### config.mk
export PLATFORM = ihp-sg13g2
export DESIGN_NAME = aes_enc_sched
export DESIGN_NICKNAME = d
export VERILOG_FILES = /design/src/rtl/aes_enc_sched.sv
export SDC_FILE = /design/constraint.sdc
export NUM_CORES = 1
export LEC_CHECK = 0
export BUFFER_PORTS_ARGS = -buffer_cell sg13g2_buf_4
export CAP_MARGIN = 20
export CORE_UTILIZATION = 30
export CTS_CLUSTER_SIZE = 7
export DETAILED_ROUTE_END_ITERATION = 10
export SETUP_SLACK_MARGIN = 0.05
export SLEW_MARGIN = 0
export SYNTH_ARGS = -nofsm -noshare
export SYNTH_HDL_FRONTEND = slang
export SYNTH_SLANG_ARGS = --single-unit
### constraint.sdc
create_clock -name clk -period 11.3 [get_ports clk]
set_input_delay 0.565 -clock clk [delete_from_list [all_inputs] [get_ports clk]]
set_output_delay 0.565 -clock clk [all_outputs]
set_load 0.03 [all_outputs]
### src/rtl/aes_enc_sched.sv
// Round-robin sequencer that time-shares one combinational AES-128 core between
// two requesters, holding its inputs stable for SETTLE_CYCLES before capture.
module aes_enc_sched #(
  parameter int unsigned SETTLE_CYCLES = 2  // legal 1..15
) (
  input  logic         clk,
  input  logic         rst,
  input  logic         key_load,
  input  logic [127:0] key_data,
  output logic         key_ready,
  input  logic         req0_valid,
  output logic         req0_ready,
  input  logic [127:0] req0_data,
  input  logic         req1_valid,
  output logic         req1_ready,
  input  logic [127:0] req1_data,
  output logic [127:0] aes_plain_text,
  output logic [127:0] aes_key,
  input  logic [127:0] aes_cipher_text,
  output logic         rsp_valid,
  input  logic         rsp_ready,
  output logic [127:0] rsp_data,
  output logic         rsp_id
);

  localparam logic [1:0] ST_IDLE = 2'd0;
  localparam logic [1:0] ST_RUN  = 2'd1;
  localparam logic [1:0] ST_DONE = 2'd2;

  localparam logic [3:0] CNT_INIT = 4'(SETTLE_CYCLES - 1);

  logic [1:0]   r_state;
  logic [127:0] r_key;
  logic [127:0] r_pt;
  logic [127:0] r_rsp_data;
  logic         r_rsp_id;
  logic         r_rsp_valid;
  logic [3:0]   r_cnt;
  logic         r_last_grant;

  logic w_idle;
  logic w_grant;
  logic w_accept;

  // A tie goes to the requester that did not win last; otherwise the lone valid one.
  assign w_idle   = (r_state == ST_IDLE);
  assign w_grant  = (req0_valid && req1_valid) ? ~r_last_grant : req1_valid;
  assign w_accept = w_idle && !key_load && (req0_valid || req1_valid);

  assign key_ready  = w_idle;
  assign req0_ready = w_accept && !w_grant;
  assign req1_ready = w_accept &&  w_grant;

  assign aes_key        = r_key;
  assign aes_plain_text = r_pt;
  assign rsp_data       = r_rsp_data;
  assign rsp_id         = r_rsp_id;
  assign rsp_valid      = r_rsp_valid;

  // NOTE: non-blocking assignments here so every register samples pre-edge values.
  always_ff @(posedge clk or posedge rst) begin
    if (rst) begin
      r_state      <= ST_IDLE;
      r_key        <= '0;
      r_pt         <= '0;
      r_rsp_data   <= '0;
      r_rsp_id     <= 1'b0;
      r_rsp_valid  <= 1'b0;
      r_cnt        <= '0;
      r_last_grant <= 1'b1;
    end else begin
      case (r_state)
        ST_IDLE: begin
          if (key_load) begin
            r_key <= key_data;
          end else if (w_accept) begin
            r_pt         <= w_grant ? req1_data : req0_data;
            r_rsp_id     <= w_grant;
            r_last_grant <= w_grant;
            r_cnt        <= CNT_INIT;
            r_state      <= ST_RUN;
          end
        end
        ST_RUN: begin
          // Core inputs have been stable SETTLE_CYCLES cycles when cnt reaches zero.
          if (r_cnt != 4'd0) begin
            r_cnt <= r_cnt - 4'd1;
          end else begin
            r_rsp_data  <= aes_cipher_text;
            r_rsp_valid <= 1'b1;
            r_state     <= ST_DONE;
          end
        end
        ST_DONE: begin
          if (rsp_ready) begin
            r_rsp_valid <= 1'b0;
            r_state     <= ST_IDLE;
          end
        end
        default: r_state <= ST_IDLE;
      endcase
    end
  end

endmodule

### ihp-sg13g2_excerpts/config.mk
# From ihp-sg13g2/config.mk (excerpt)
# The design's config.mk overrides what is set with ?=.
export DONT_USE_CELLS += \
sg13g2_lgcp_1 \
sg13g2_sighold \
sg13g2_slgcp_1 \
sg13g2_dfrbp_2
export IO_PLACER_V ?= Metal2
export IO_PLACER_H ?= Metal3
export CORE_MARGIN ?= 17.5
export PLACE_DENSITY ?= 0.65
export MIN_ROUTING_LAYER    ?= Metal2
export MAX_ROUTING_LAYER    ?= Metal5
### ihp-sg13g2_excerpts/tech.lef
# From ihp-sg13g2/lef/sg13g2_tech.lef (excerpt)
LAYER Metal2
  TYPE ROUTING ;
  DIRECTION VERTICAL ;
  PITCH 0.48 ;
  WIDTH 0.20 ;
END Metal2
LAYER Metal3
  TYPE ROUTING ;
  DIRECTION HORIZONTAL ;
  PITCH 0.42 ;
  WIDTH 0.20 ;
END Metal3
LAYER Metal4
  TYPE ROUTING ;
  DIRECTION VERTICAL ;
  PITCH 0.48 ;
  WIDTH 0.20 ;
END Metal4
LAYER Metal5
  TYPE ROUTING ;
  DIRECTION HORIZONTAL ;
  PITCH 0.42 ;
  WIDTH 0.20 ;
END Metal5
# From ihp-sg13g2/lef/sg13g2_stdcell.lef (excerpt)
SITE CoreSite
  CLASS CORE ;
  SIZE 0.48 BY 3.78 ;
END CoreSite
### ihp-sg13g2_excerpts/setRC.tcl
# From ihp-sg13g2/setRC.tcl (excerpt)
# Resistance in kohm and capacitance in pF, per um of wire. Final timing uses extracted values instead.
set_layer_rc -layer Metal2 -resistance 2.53519E-03 -capacitance 1.69121E-04
set_layer_rc -layer Metal3 -resistance 1.54329E-03 -capacitance 1.82832E-04
set_layer_rc -layer Metal4 -resistance 6.31424E-04 -capacitance 1.66454E-04
set_layer_rc -layer Metal5 -resistance 6.84051E-04 -capacitance 8.57431E-05
set_wire_rc -signal -resistance 2.07259E-03 -capacitance 1.73072E-04
set_wire_rc -clock -resistance 2.48603E-03 -capacitance 1.44812E-04
### ihp-sg13g2_excerpts/cells.lib
/* Parts of the Liberty data used for synthesis and timing (excerpt, values as in the source). It
   holds, for a selection of cell families, the type with the most instances after synthesis (run
   1). It also covers part of the worst setup path after synthesis (run 1). Delay tables are given
   for some arcs of that path, cut to the rows and columns near its slews and loads. Everything else
   is left out. */
/* ihp-sg13g2/lib/sg13g2_stdcell_typ_1p20V_25C.lib */
library (sg13g2_stdcell_typ_1p20V_25C) {
  delay_model : table_lookup;
  capacitive_load_unit (1,pf);
  leakage_power_unit : "1pW";
  time_unit : "1ns";
  voltage_unit : "1V";
  nom_temperature : 25;
  nom_voltage : 1.2;
  operating_conditions (sg13g2_stdcell_typ_1p20V_25C) {
    process : 1;
    temperature : 25;
    voltage : 1.2;
  }
  lu_table_template (TIMING_DELAY_7x7ds1) {
    variable_1 : input_net_transition;
    variable_2 : total_output_net_capacitance;
  }
  cell (sg13g2_and3_1) {
    area : 12.7008;
    pin (X) {
      direction : "output";
      function : "(A*B*C)";
      timing () {
        related_pin : "B";
        timing_sense : positive_unate;
        timing_type : combinational;
        cell_rise (TIMING_DELAY_7x7ds1) {
          index_1 ("0.0186, 0.0966, 0.174");
          index_2 ("0.001, 0.0234, 0.039");
          values ( \
            "0.0991048, 0.174572, 0.218677", \
            "0.129781, 0.205969, 0.250111", \
            "0.152556, 0.230409, 0.27465" \
          );
        }
      }
    }
    pin (A) {
      direction : "input";
      capacitance : 0.00253572;
    }
    pin (B) {
      direction : "input";
      capacitance : 0.00251441;
    }
    pin (C) {
      direction : "input";
      capacitance : 0.00252248;
    }
  }
  cell (sg13g2_buf_2) {
    area : 9.072;
    pin (X) {
      direction : "output";
      function : "A";
      timing () {
        related_pin : "A";
        timing_sense : positive_unate;
        timing_type : combinational;
        cell_rise (TIMING_DELAY_7x7ds1) {
          index_1 ("0.0186, 0.0966");
          index_2 ("0.001, 0.0468");
          values ( \
            "0.0560683, 0.126202", \
            "0.0935084, 0.164723" \
          );
        }
        cell_fall (TIMING_DELAY_7x7ds1) {
          index_1 ("0.0186, 0.0966");
          index_2 ("0.001, 0.0468");
          values ( \
            "0.0610477, 0.122568", \
            "0.0973287, 0.160149" \
          );
        }
      }
    }
    pin (A) {
      direction : "input";
      capacitance : 0.00261926;
    }
  }
  cell (sg13g2_dfrbpq_1) {
    area : 48.9888;
    cell_leakage_power : 510.516;
    pin (Q) {
      direction : "output";
      function : "IQ";
    }
    pin (CLK) {
      direction : "input";
      capacitance : 0.00276968;
    }
    pin (D) {
      direction : "input";
      capacitance : 0.00141962;
    }
    pin (RESET_B) {
      direction : "input";
      capacitance : 0.00508666;
    }
    ff (IQ,IQN) {
      clear : "RESET_B'";
      clocked_on : "CLK";
      next_state : "D";
    }
  }
  cell (sg13g2_mux2_1) {
    area : 18.144;
    cell_leakage_power : 246.339;
    pin (X) {
      direction : "output";
      function : "(!S*A0)+(S*A1)";
    }
    pin (A0) {
      direction : "input";
      capacitance : 0.00278055;
    }
    pin (A1) {
      direction : "input";
      capacitance : 0.00288461;
    }
    pin (S) {
      direction : "input";
      capacitance : 0.00505031;
    }
  }
  cell (sg13g2_nand4_1) {
    area : 10.8864;
    cell_leakage_power : 91.5718;
    pin (Y) {
      direction : "output";
      function : "!(A*B*C*D)";
    }
    pin (A) {
      direction : "input";
      capacitance : 0.00287103;
    }
    pin (B) {
      direction : "input";
      capacitance : 0.00301034;
    }
    pin (C) {
      direction : "input";
      capacitance : 0.00302907;
    }
    pin (D) {
      direction : "input";
      capacitance : 0.00299934;
    }
  }
  cell (sg13g2_nor2b_1) {
    area : 9.072;
    cell_leakage_power : 130.258;
    pin (Y) {
      direction : "output";
      function : "!(A+!B_N)";
    }
    pin (A) {
      direction : "input";
      capacitance : 0.00292348;
    }
    pin (B_N) {
      direction : "input";
      capacitance : 0.00226593;
    }
  }
  cell (sg13g2_nor3_1) {
    area : 9.072;
    pin (Y) {
      direction : "output";
      function : "!(A+B+C)";
      timing () {
        related_pin : "C";
        timing_sense : negative_unate;
        timing_type : combinational;
        cell_rise (TIMING_DELAY_7x7ds1) {
          index_1 ("0.0186, 0.0966");
          index_2 ("0.001, 0.0234, 0.039");
          values ( \
            "0.05497, 0.255903, 0.392517", \
            "0.079928, 0.28532, 0.42247" \
          );
        }
      }
    }
    pin (A) {
      direction : "input";
      capacitance : 0.00301098;
    }
    pin (B) {
      direction : "input";
      capacitance : 0.00302226;
    }
    pin (C) {
      direction : "input";
      capacitance : 0.00289876;
    }
  }
  cell (sg13g2_o21ai_1) {
    area : 9.072;
    cell_leakage_power : 126.64;
    pin (Y) {
      direction : "output";
      function : "!((A1+A2)*B1)";
    }
    pin (A1) {
      direction : "input";
      capacitance : 0.00337155;
    }
    pin (A2) {
      direction : "input";
      capacitance : 0.0033406;
    }
    pin (B1) {
      direction : "input";
      capacitance : 0.00320963;
    }
  }
}
Word level (Yosys, flattened, before mapping)
Cells that the tools add are included. Widths: inputs -> output; s select.

Register bits: 393. Input port bits: 518. Output and inout port bits: 389. Logic and storage cells: 51.

$add $sub $neg: 1. Eq/ne operators: 7. Muxes and demuxes: 14. Bitwise logic cells: 3. Reduce and logical (&&, ||, !) cells: 18.

Operators with widths (number): $mux 128 (1); $mux 4 (3); $mux 2 (4); $ne 2x2->1 const B (4); $pmux 4 s2 (1); $reduce_and 4->1 (2); $pmux 2 s3 (1); $reduce_and 3->1 (2); $logic_and 1x1->1 (5); $reduce_and 2->1 (2); $reduce_bool 2->1 (2); $reduce_bool 4->1 (1); $sub 4x1->4 const B (1); $mux 1 (3); $not 1->1 (3); $eq 2x1->1 const B (1); $eq 2x2->1 const B (1); $logic_not 1->1 (2); $logic_not 2->1 (1); $ne 2x1->1 const B (1); $pmux 1 s2 (1); $logic_or 1x1->1 (1).

Longest topological paths before layout
Gate-level depths: netlist (run 1).

Depth in word-level cells: 6. Gate-level depth with buffers: 7. Mapped depth without buffers: 3.

Least setup slack after synthesis (run 1)
No wires, ideal clock.

Path kind: input port to output port. Start point: input port key_load. End point: output port req0_ready. Data arrival time: 1.153 ns. Required time: 10.735 ns. Slack: 9.582 ns. Cell stages on the path: 5. Buffers on the path: 3. Path through: buf_2 > nor3_1 > buf_2 > buf_8 > and3_1.

Longest elaborated chain between the ends: 4.

RTL lines: from (decl) (RTL line 8) `input logic key_load,`; $logic_not 1->1 (RTL line 48) `assign w_accept = w_idle && !key_load && (req0_valid || req1_valid);`; $logic_and 1x1->1 (2 in series) (RTL line 48); $logic_and 1x1->1 (RTL line 51) `assign req0_ready = w_accept && !w_grant;`; to (decl) (RTL line 12) `output logic req0_ready,`.

No other way between the ends.

Worst setup path after layout (run 1)
Start point: register r_state[1]. End point: register r_key[29] (netlist: aes_key[29]).

Longest elaborated chain between the ends: 2.

RTL lines: from (decl) (RTL line 32) `logic [1:0] r_state;`; from (signal assigned) (RTL line 63) `r_state <= ST_IDLE;`; from (signal assigned) (RTL line 81) `r_state <= ST_RUN;`; from (signal assigned) (RTL line 91) `r_state <= ST_DONE;`; $logic_not 2->1 (RTL line 72) `case (r_state)`; $reduce_and 2->1 (no line); to (signal assigned) (RTL line 75) `r_key <= key_data;`; to (decl) (RTL line 33) `logic [127:0] r_key;`.

No other way between the ends. A chain may end at the register's enable or synchronous reset.

Cells and area after synthesis (run 1), for the excerpt's cell types
Instances and area: dfrbpq_1 (number 393, total area 19252.6 sq um); mux2_1 (number 258, total area 4681.2 sq um); nand4_1 (number 256, total area 2786.9 sq um); o21ai_1 (number 132, total area 1197.5 sq um); nor2b_1 (number 129, total area 1170.3 sq um); buf_2 (number 45, total area 408.2 sq um); and3_1 (number 2, total area 25.4 sq um); nor3_1 (number 1, total area 9.1 sq um); other types (18) (number 280, total area 3140.7 sq um); total (number 1496, total area 32671.9 sq um).

Cell delays on the worst setup path before layout (run 1)
No wires, ideal clock.

Path kind: input port to output port. Arrival at the input port: 0.5650 ns.

Arcs: buf_2 (timing arc A -> X, transitions fall -> fall, input slew 0.0000 ns, fanout 6, output load 0.0180 pF, cell delay 0.0751 ns); nor3_1 (timing arc C -> Y, transitions fall -> rise, input slew 0.0399 ns, fanout 1, output load 0.0027 pF, cell delay 0.0768 ns); buf_2 (timing arc A -> X, transitions rise -> rise, input slew 0.0776 ns, fanout 6, output load 0.0220 pF, cell delay 0.1170 ns); buf_8 (timing arc A -> X, transitions rise -> rise, input slew 0.0575 ns, fanout 10, output load 0.0752 pF, cell delay 0.1040 ns); and3_1 (timing arc B -> X, transitions rise -> rise, input slew 0.0515 ns, fanout 2, output load 0.0330 pF, cell delay 0.2148 ns).

Data arrival time: 1.1527 ns. Required time: 10.7350 ns. Slack: 9.5823 ns.

==> impl_metrics.env, run 1 <==
export IMPL_finalHoldViolations=0
export IMPL_drc_errors=0
export IMPL_cts_sinks=393
export IMPL_grt_metal2_usage_pct=25.6
export IMPL_synthDistinctLibCells=26
export IMPL_slowest_delay_ps=310
export IMPL_clkTransAtPathRegs_ps=20
export IMPL_crit_path_cell_trace="nor2_1 > buf_1 > nand2_2 > buf_1 > buf_1 > buf_1 > buf_1 > buf_1 > buf_1 > mux2_1"
export IMPL_min_path_cells=2
export IMPL_ys_flop_type="dfrbpq_1"
export IMPL_grt_metal4_usage_pct=0.547
export IMPL_cp_max_fo=8
export IMPL_gr_total_overflow=0
export IMPL_cp_num_buf_inv=7
export IMPL_worst_pin_slew_ps=346
export IMPL_whs_endpoint="rsp_id$_DFFE_PP0P_"
export IMPL_die_area_um2=133000
export IMPL_r2r_end="aes_key[29]$_DFFE_PP0P_"
export IMPL_max_freq_mhz=403
export IMPL_routed_wl_um=115000
export IMPL_p_leak_uw=4.09
export IMPL_grt_max_degree=17
export IMPL_cp_start_kind="flip-flop"
export IMPL_r2r_slack_ps=8820
export IMPL_setup_tns_ps=0
export IMPL_maxCapViolCount=0
export IMPL_crit_path_top_delay_cell="buf_1"
export IMPL_min_period_over_period_pct=21.9
export IMPL_metal3_usage_pct=18.2
export IMPL_grt_pass1_vias=17700
export IMPL_num_fill_cells=6007
export IMPL_first_iter_violations=1282
export IMPL_synth_area_per_cell_um2=21.8
export IMPL_seqPwrFrac_pct=42.8
export IMPL_antenna_found_initial=0
export IMPL_fanout_violations=1
export IMPL_yosys_area_top_type="dfrbpq_1"
export IMPL_r2r_cells=10
export IMPL_crit_type="reg2reg"
export IMPL_fp_coreArea_um2=107000
export IMPL_cts_max_level=4
export IMPL_ir_drop_uv=1550
export IMPL_multiInputGateArea_um2=11300
export IMPL_cts_setup_buffers=0
export IMPL_violations="max-fanout violations"
export IMPL_pwr_share_comb_pct=36.1
export IMPL_seqCellArea_um2=19300
export IMPL_pwr_share_clk_pct=21.1
export IMPL_fp_dieW_um=365
export IMPL_syn_nets=2014
export IMPL_nNetsFinal=3123
export IMPL_portBuffers=906
export IMPL_drt_pass1_iter_count=5
export IMPL_place_ws_ps=8740
export IMPL_clk_path_buf_depth=3
export IMPL_hp_class="reg2reg"
export IMPL_ys_warn_count=1
export IMPL_chipHeight_um=365
export IMPL_endpoint_kind="flip-flop"
export IMPL_ant_nets=0
export IMPL_drive_gt1_share_pct=37.9
export IMPL_critical_path_required_ps=11500
export IMPL_antenna_diode_count=0
export IMPL_grt_pass1_wl_um=159000
export IMPL_switchingPower_uw=2190
export IMPL_grt_util_all_layers_pct=10.9
export IMPL_ys_ff_latch=393
export IMPL_rsz0062_at_grt="false"
export IMPL_min_period_ps=2480
export IMPL_ctsResizeCount=0
export IMPL_maxSlewHeadroom_pct=86.2
export IMPL_arrival_ps=2680
export IMPL_row_count=86
export IMPL_cts_tree="done"
export IMPL_power_density_nw_per_um2=147
export IMPL_hpwl_um=98600
export IMPL_dr_total_vias=16600
export IMPL_cp_top_family="buffers and inverters"
export IMPL_status="complete, but fails checks"
export IMPL_synth_top_area_share_pct=58.9
export IMPL_ys_top_cells_by_area="dfrbpq_1 (59%), mux2_1 (14%), nand4_1 (8.5%)"
export IMPL_swShare_pct=30.1
export IMPL_cts_buffers=74
export IMPL_tapCellCount=0
export IMPL_cts_root_buffer="buf_16"
export IMPL_worstHoldStart="rsp_id$_DFFE_PP0P_"
export IMPL_layout_setup_ws_ps=8820
export IMPL_syn_area_um2=32700
export IMPL_fin_skew_ps=44.4
export IMPL_viasPerCell=6.34
export IMPL_path_common_cell="buf_1"
export IMPL_clk_latency_ps=350
export IMPL_wl_per_cell_um=44.1
export IMPL_ctsHoldBuffers=0
export IMPL_synth_common_cells="dfrbpq_1 (393), mux2_1 (258), nand4_1 (256), o21ai_1 (132), nand3_1 (130)"
export IMPL_slew_violations=0
export IMPL_area_growth_syn_to_layout_pct=51.7
export IMPL_r2r_start="r_state[1]$_DFFE_PP0P_"
export IMPL_io_pins=907
export IMPL_gp_congestion=0.652
export IMPL_p_int_uw=5090
export IMPL_busiest_layer="Metal2"
export IMPL_start_util_pct=30.5
export IMPL_synth_most_common_cell="dfrbpq_1"
export IMPL_setup_viol=0
export IMPL_ys_seq_area_share_pct=58.9
export IMPL_netlist_instances=1496
[state kept, by name, summed over array words and instances (netlist names)]
| register | cells |
|---|---|
| aes_plain_text | 128 |
| r_cnt | 4 |
| rsp_data | 128 |
| r_state | 2 |
| rsp_valid | 1 |
| rsp_id | 1 |
| r_last_grant | 1 |
| aes_key | 128 |
[worst max path at each step]
stage	from	endpoint	slack, ps	cells past startpoint
3_5_place_dp	key_load	aes_key[29]$_DFFE_PP0P_	8740	10
5_1_grt	r_state[0]$_DFFE_PP0P_	aes_key[29]$_DFFE_PP0P_	8470	10
4_1_cts	r_state[1]$_DFFE_PP0P_	aes_key[29]$_DFFE_PP0P_	8880	10
3_3_place_gp	req0_valid	aes_plain_text[15]$_DFFE_PP0P_	8830	11
6_report	r_state[1]$_DFFE_PP0P_	aes_key[29]$_DFFE_PP0P_	8820	10
2_1_floorplan	rst	aes_key[0]$_DFFE_PP0P_	3920	1
[power by group through the flow]
stage	Sequential [uW]	Combinational (uW)	Clock, uW
floorplan	3690	901	0
global placement	3110	2630	0
detailed placement	3120	2650	0
CTS	3120	2650	1540
global route	3170	2780	1600
finish	3120	2630	1540
[final cells by class]
cell class / instances / share of cell area [%]
sequential: 393 / 38.8
timing repair buffer: 1196 / 30.8
multi-input combinational: 933 / 22.8
clock buffer: 82 / 7.50
inverter: 7 / 0.0769
clock inverter: 1 / 0.0110
[worst register-to-register path, stage delays in order, from the launching register on]
cell and delay (ps):
dfrbpq_1 220, nor2_1 300, buf_1 310, nand2_2 180
buf_1 170, buf_1 170, buf_1 190, buf_1 190
buf_1 190, buf_1 230, mux2_1 190
[routing by layer]
metal | wire (um) | up-vias
Metal2 | 58400 | 8062
Metal4 | 3590 | 7
Metal1 | - | 8052
Metal5 | 28 | -
Metal3 | 53200 | 451
[cells in the final DEF, fill, tap and decap left out]
master / instances
a21oi_1: 5
a221oi_1: 1
and3_1: 2
and4_1: 1
buf_1: 290
buf_16: 82
buf_4: 906
dfrbpq_1: 393
inv_1: 8
mux2_1: 258
nand2_1: 2
nand2_2: 1
nand2b_1: 3
nand3_1: 130
nand4_1: 256
nor2_1: 5
nor2_2: 1
nor2b_1: 129
nor2b_2: 1
nor3_1: 1
o21ai_1: 132
or2_1: 2
or3_1: 2
or4_1: 1
[cell families (layout without fill, tap and decap cells)]
kind of cell    after synthesis  after routing  synth area share (%)
simple gates                537            537                  16.4
buf+inv                     170           1286                  6.50
mux                         258            258                  14.3
flops                       393            393                  58.9
compound gates              138            138                  3.85
[per-stage QoR]
stage,instance area [um^2],std cells,util [%],hold WS (ps),total power [uW]
final,49600,2612,46.3,305,7290
after global routing,49600,2612,46.3,187,7550
after CTS,49600,2612,46.3,309,7310
after detailed placement,45800,2529,42.8,300,5770
after global placement,45800,2529,42.8,291,5740
after floorplan,32700,1496,-,276,4590
No activity file was read; power rests on OpenSTA's default activity.
==> inputs of run 2 (changes only) <==
==> constraint.sdc (replaced) <==
create_clock -name clk -period 2.2 [get_ports clk]
set_input_delay 0.11 -clock clk [delete_from_list [all_inputs] [get_ports clk]]
set_output_delay 0.11 -clock clk [all_outputs]
set_load 0.03 [all_outputs]
==> run 2 against run 1 <==
The flow still finishes with violations (max-fanout violations). Count of clock-buffer cells in the layout did not move. Non-clock buffer count is 458 higher. Routed wire length is 12% higher. Highest routed layer unchanged.
==> impl_metrics.env, run 2 (same netlist as run 1, synthesis figures left out) <==
export IMPL_slowest_delay_ps=380
export IMPL_wl_per_cell_um=42.0
export IMPL_crit_type="reg2reg"
export IMPL_tapCellCount=0
export IMPL_critical_path_required_ps=2410
export IMPL_grt_util_all_layers_pct=12.2
export IMPL_drc_errors=0
export IMPL_cp_top_family="buffers and inverters"
export IMPL_fp_dieW_um=365
export IMPL_metal3_usage_pct=18.5
export IMPL_holdWs_ps=52.9
export IMPL_grt_pass1_vias=19800
export IMPL_rsz0062_at_grt="false"
export IMPL_fp_coreArea_um2=107000
export IMPL_cp_num_buf_inv=5
export IMPL_worstHoldStart="req0_data[90]"
export IMPL_gr_total_overflow=0
export IMPL_clkTransAtPathRegs_ps=20
export IMPL_final_common_cell="buf_4"
export IMPL_p_leak_uw=3.82
export IMPL_setup_tns_ps=0
export IMPL_endpoint_kind="flip-flop"
export IMPL_ir_drop_uv=8640
export IMPL_r2r_cells=8
export IMPL_io_pins=907
export IMPL_cts_sinks=393
export IMPL_finalHoldViolations=0
export IMPL_setup_viol=0
export IMPL_min_period_over_period_pct=88.3
export IMPL_violations="max-fanout violations"
export IMPL_crit_path_top_delay_cell="dlygate4sd3_1"
export IMPL_area_growth_syn_to_layout_pct=74.3
export IMPL_clk_latency_ps=340
export IMPL_fanout_violations=1
export IMPL_grt_pass1_wl_um=178000
export IMPL_die_area_um2=133000
export IMPL_maxSlewHeadroom_pct=84.6
export IMPL_fin_skew_ps=25.1
export IMPL_cts_root_buffer="buf_16"
export IMPL_r2r_start="r_state[1]$_DFFE_PP0P_"
export IMPL_min_path_cells=3
export IMPL_start_util_pct=30.5
export IMPL_grt_metal2_usage_pct=30.5
export IMPL_r2r_end="aes_plain_text[47]$_DFFE_PP0P_"
export IMPL_cp_max_fo=8
export IMPL_crit_path_cell_trace="nor2_1 > buf_1 > buf_1 > buf_1 > buf_1 > nand4_1 > nand3_1 > dlygate4sd3_1"
export IMPL_arrival_ps=2150
export IMPL_power_density_nw_per_um2=679
export IMPL_cts_buffers=74
export IMPL_status="complete, but fails checks"
export IMPL_hpwl_um=101000
export IMPL_r2r_slack_ps=260
export IMPL_drt_pass1_iter_count=5
export IMPL_clk_path_buf_depth=3
export IMPL_portBuffers=906
export IMPL_path_common_cell="buf_1"
export IMPL_maxCapViolCount=0
export IMPL_ant_nets=0
export IMPL_grt_metal4_usage_pct=0.897
export IMPL_first_iter_violations=1656
export IMPL_viasPerCell=6.23
export IMPL_row_count=86
export IMPL_cts_max_level=4
export IMPL_dr_total_vias=19100
export IMPL_grt_max_degree=17
export IMPL_startpoint="r_state[1]$_DFFE_PP0P_"
export IMPL_layout_common_cells="buf_4 (909), dlygate4sd3_1 (434), dfrbpq_1 (393)"
export IMPL_chipHeight_um=365
export IMPL_worst_pin_slew_ps=387
export IMPL_slew_violations=0
export IMPL_drive_gt1_share_pct=33.1
export IMPL_whs_endpoint="aes_plain_text[90]$_DFFE_PP0P_"
export IMPL_max_freq_mhz=515
export IMPL_busiest_layer="Metal2"
export IMPL_routed_wl_um=129000
export IMPL_hp_class="in2reg"
export IMPL_cp_start_kind="flip-flop"
export IMPL_gp_congestion=0.653
export IMPL_antenna_found_initial=2
export IMPL_cts_tree="done"
export IMPL_nNetsFinal=3581
export IMPL_min_period_ps=1940
run 2: cell types whose count changed in the layout (fill, tap and decap cells not counted), sizes merged:
cell,delta
dlygate4sd3,+434
buf,+24
antennanp,+1
run 2: worst max-delay path by stage:
stage,end,slack (ps),cells after the start
finish,aes_plain_text[47]$_DFFE_PP0P_,260,8
global route,aes_plain_text[114]$_DFFE_PP0P_,190,7
CTS,aes_plain_text[47]$_DFFE_PP0P_,320,8
detailed placement,aes_plain_text[91]$_DFFE_PP0P_,630,7
global placement,aes_plain_text[37]$_DFFE_PP0P_,690,8
floorplan,aes_key[0]$_DFFE_PP0P_,180,1
run 2: area by class of cell:
| cell class | count | area (um^2) |
|---|---|---|
| Antenna cell | 1 | 5.44 |
| Clock buffer | 82 | 3720 |
| Clock inverter | 1 | 5.44 |
| Fill cell | 5330 | 50100 |
| Inverter | 7 | 43.5 |
| Multi-Input combinational cell | 933 | 11300 |
| Sequential cell | 393 | 19300 |
| Timing Repair Buffer | 1654 | 22600 |
run 2: worst min-delay path: stages:
cell and delay (ps):
buf_4 60, nand4_1 70, nand3_1 90
run 2: what timing repair did:
action / CTS / global route
hold buffers: 410 / 24
resized for setup: 0 / 0
setup buffers: 0 / 0
hold endpoints to repair: 383 / 24
run 2: layer usage:
metal | part of all wire [%] | wire length (um)
Metal2 | 52 | 67700
Metal3 | 42 | 54700
Metal4 | 5.1 | 6620
Metal5 | 0.019 | 25
run 2: power by group:
part / internal (uW) / switching [uW]
clock: 5410 / 2490
sequential: 14500 / 1560
combinational: 6960 / 7760
run 2: metrics by stage:
stage          worst slack, ps  instance area, um^2  std cells  util [%]  power [uW]
4_1_cts                    320                56500       3046      52.8       38400
6_report                   258                56900       3071      53.2       38700
2_1_floorplan              184                32700       1496         -       23300
3_5_place_dp               629                46100       2553      43.1       29700
5_1_grt                    191                56900       3071      53.2       39900
3_3_place_gp               689                46100       2553      43.1       29500
==> inputs of run 3 (changes only) <==
--- a/config.mk
+++ b/config.mk
@@ -8,6 +8,7 @@
 export BUFFER_PORTS_ARGS = -buffer_cell sg13g2_buf_4
 export CAP_MARGIN = 20
 export CORE_UTILIZATION = 30
+export CTS_BUF_LIST = sg13g2_buf_16
 export CTS_CLUSTER_SIZE = 7
 export DETAILED_ROUTE_END_ITERATION = 10
 export SETUP_SLACK_MARGIN = 0.05
==> constraint.sdc (replaced) <==
create_clock -name clk -period 2.2 [get_ports clk]
set_input_delay 0.44 -clock clk [delete_from_list [all_inputs] [get_ports clk]]
set_output_delay 0.44 -clock clk [all_outputs]
set_load 0.03 [all_outputs]
==> run 3 against run 2 <==
The run still ends with max-fanout violations unresolved. Fmax grew 13%. Setup slack improved by 220 ps. Clock skew down 20 ps. Register-to-register slack gained 330 ps. Core utilization shrank 6.4 points. Highest routed layer unchanged.
==> impl_metrics.env, run 3 (same netlist as run 1, synthesis figures left out) <==
export IMPL_maxSlewHeadroom_pct=83.3
export IMPL_crit_path_top_delay_cell="nor3_1"
export IMPL_violations="max-fanout violations"
export IMPL_die_area_um2=133000
export IMPL_cts_root_buffer="buf_16"
export IMPL_endpoint_kind="output pin"
export IMPL_p_leak_uw=4.06
export IMPL_chipHeight_um=365
export IMPL_dr_total_vias=16700
export IMPL_place_ws_ps=370
export IMPL_gr_total_overflow=0
export IMPL_finalHoldViolations=0
export IMPL_wl_per_cell_um=44.5
export IMPL_arrival_ps=1280
export IMPL_cp_start_kind="flip-flop"
export IMPL_pwr_share_clk_pct=20.9
export IMPL_nNetsFinal=3170
export IMPL_critical_path_required_ps=1760
export IMPL_antenna_diode_count=0
export IMPL_clk_latency_ps=320
export IMPL_layout_setup_ws_ps=480
export IMPL_final_common_cell="buf_4"
export IMPL_slowest_delay_ps=350
export IMPL_grt_util_all_layers_pct=11.2
export IMPL_fanout_violations=1
export IMPL_cts_buffers=74
export IMPL_cp_max_fo=6
export IMPL_swShare_pct=30.1
export IMPL_seqPwrFrac_pct=42.6
export IMPL_cts_tree="done"
export IMPL_cp_num_buf_inv=1
export IMPL_pwr_share_comb_pct=36.6
export IMPL_row_count=86
export IMPL_ctsHoldBuffers=0
export IMPL_layout_common_cells="buf_4 (915), dfrbpq_1 (393), buf_1 (292)"
export IMPL_first_iter_violations=1133
export IMPL_antenna_found_initial=0
export IMPL_power_density_nw_per_um2=750
export IMPL_gp_congestion=0.646
export IMPL_slew_violations=0
export IMPL_fp_coreArea_um2=107000
export IMPL_min_period_ps=1720
export IMPL_p_int_uw=26300
export IMPL_max_freq_mhz=581
export IMPL_clkTransAtPathRegs_ps=20
export IMPL_dpl_cell_count=2576
export IMPL_final_util_pct=46.8
export IMPL_hpwl_um=102000
export IMPL_ctsResizeCount=0
export IMPL_drc_errors=0
export IMPL_tapCellCount=0
export IMPL_crit_path_cell_trace="nor3_1 > and3_1 > buf_4"
export IMPL_min_period_over_period_pct=78.2
export IMPL_fin_skew_ps=5.14
export IMPL_start_util_pct=30.5
export IMPL_final_cells=2659
export IMPL_fp_dieW_um=365
export IMPL_maxCapViolCount=0
export IMPL_grt_pass1_wl_um=162000
export IMPL_cp_top_family="simple AND/OR/NAND/NOR gates"
export IMPL_crit_type="reg2out"
export IMPL_clk_path_buf_depth=3
export IMPL_total_power_uw=37600
export IMPL_status="complete, but fails checks"
export IMPL_routed_wl_um=118000
export IMPL_grt_max_degree=17
export IMPL_ant_nets=0
export IMPL_grt_pass1_vias=17800
export IMPL_cts_max_level=4
export IMPL_drt_pass1_iter_count=5
export IMPL_switchingPower_uw=11300
export IMPL_drive_gt1_share_pct=39.0
export IMPL_area_growth_syn_to_layout_pct=53.4
export IMPL_rsz0062_at_grt="false"
export IMPL_worst_pin_slew_ps=419
export IMPL_setup_tns_ps=0
export IMPL_cts_sinks=393
export IMPL_cts_setup_buffers=0
export IMPL_io_pins=907
export IMPL_hp_class="in2reg"
export IMPL_setup_viol=0
export IMPL_viasPerCell=6.27
export IMPL_portBuffers=906
export IMPL_ir_drop_uv=14400
==> run 3: metal layers <==
| metal | routed length, um | up-vias | track usage (%) | share of wire, % |
|---|---|---|---|---|
| Metal1 | - | 8150 | - | - |
| Metal2 | 60500 | 8091 | 26.5 | 51 |
| Metal3 | 54400 | 430 | 18.6 | 46 |
| Metal4 | 3390 | 8 | 0.360 | 2.9 |
| Metal5 | 96 | - | 0 | 0.081 |
==> run 3: area by class of cell <==
class | count | area, um^2
clock buffer | 82 | 3720
clock inverter | 1 | 5.44
fill | 5997 | 56900
inverter | 7 | 50.8
multi-input combinational | 933 | 11300
sequential | 393 | 19300
timing repair buffer | 1243 | 15800
==> run 3: power groups by stage <==
stage | Sequential [uW] | Clock, uW | Combinational (uW)
global placement | 16000 | 0 | 13700
CTS | 16000 | 7890 | 13800
finish | 16000 | 7850 | 13700
global route | 16300 | 8160 | 14500
detailed placement | 16000 | 0 | 13800
floorplan | 18700 | 0 | 4630
==> run 3: path summary, 6_finish.rpt <==
kind	startpoint	end	slack [ps]	cells after the start
worst min-delay path	rsp_ready	r_state[1]$_DFFE_PP0P_	270	2
min in group asynchronous	rst	aes_plain_text[83]$_DFFE_PP0P_	450	3
worst min register to register	rsp_id$_DFFE_PP0P_	rsp_id$_DFFE_PP0P_	300	2
worst max-delay path	r_state[1]$_DFFE_PP0P_	req0_ready	480	3
worst max register to register	r_cnt[0]$_DFFE_PP0P_	rsp_data[65]$_DFFE_PP0P_	590	6
max in group asynchronous	rst	r_cnt[2]$_DFFE_PP0P_	1140	5
==> run 3: worst reg2reg max path, delay by kind of cell (launching register included) <==
| family | cells | stage delay, ps |
|---|---|---|
| muxes | 1 | 180 |
| and+or+nand+nor | 2 | 580 |
| DFF | 1 | 210 |
| buffers and inverters | 3 | 530 |
==> run 3: stage by stage <==
step / hold slack, ps / cell area [um^2]
floorplan: 276 / 32700
global placement: 284 / 46400
detailed placement: 296 / 46400
CTS: 214 / 50100
global route: 209 / 50100
finish: 275 / 50100
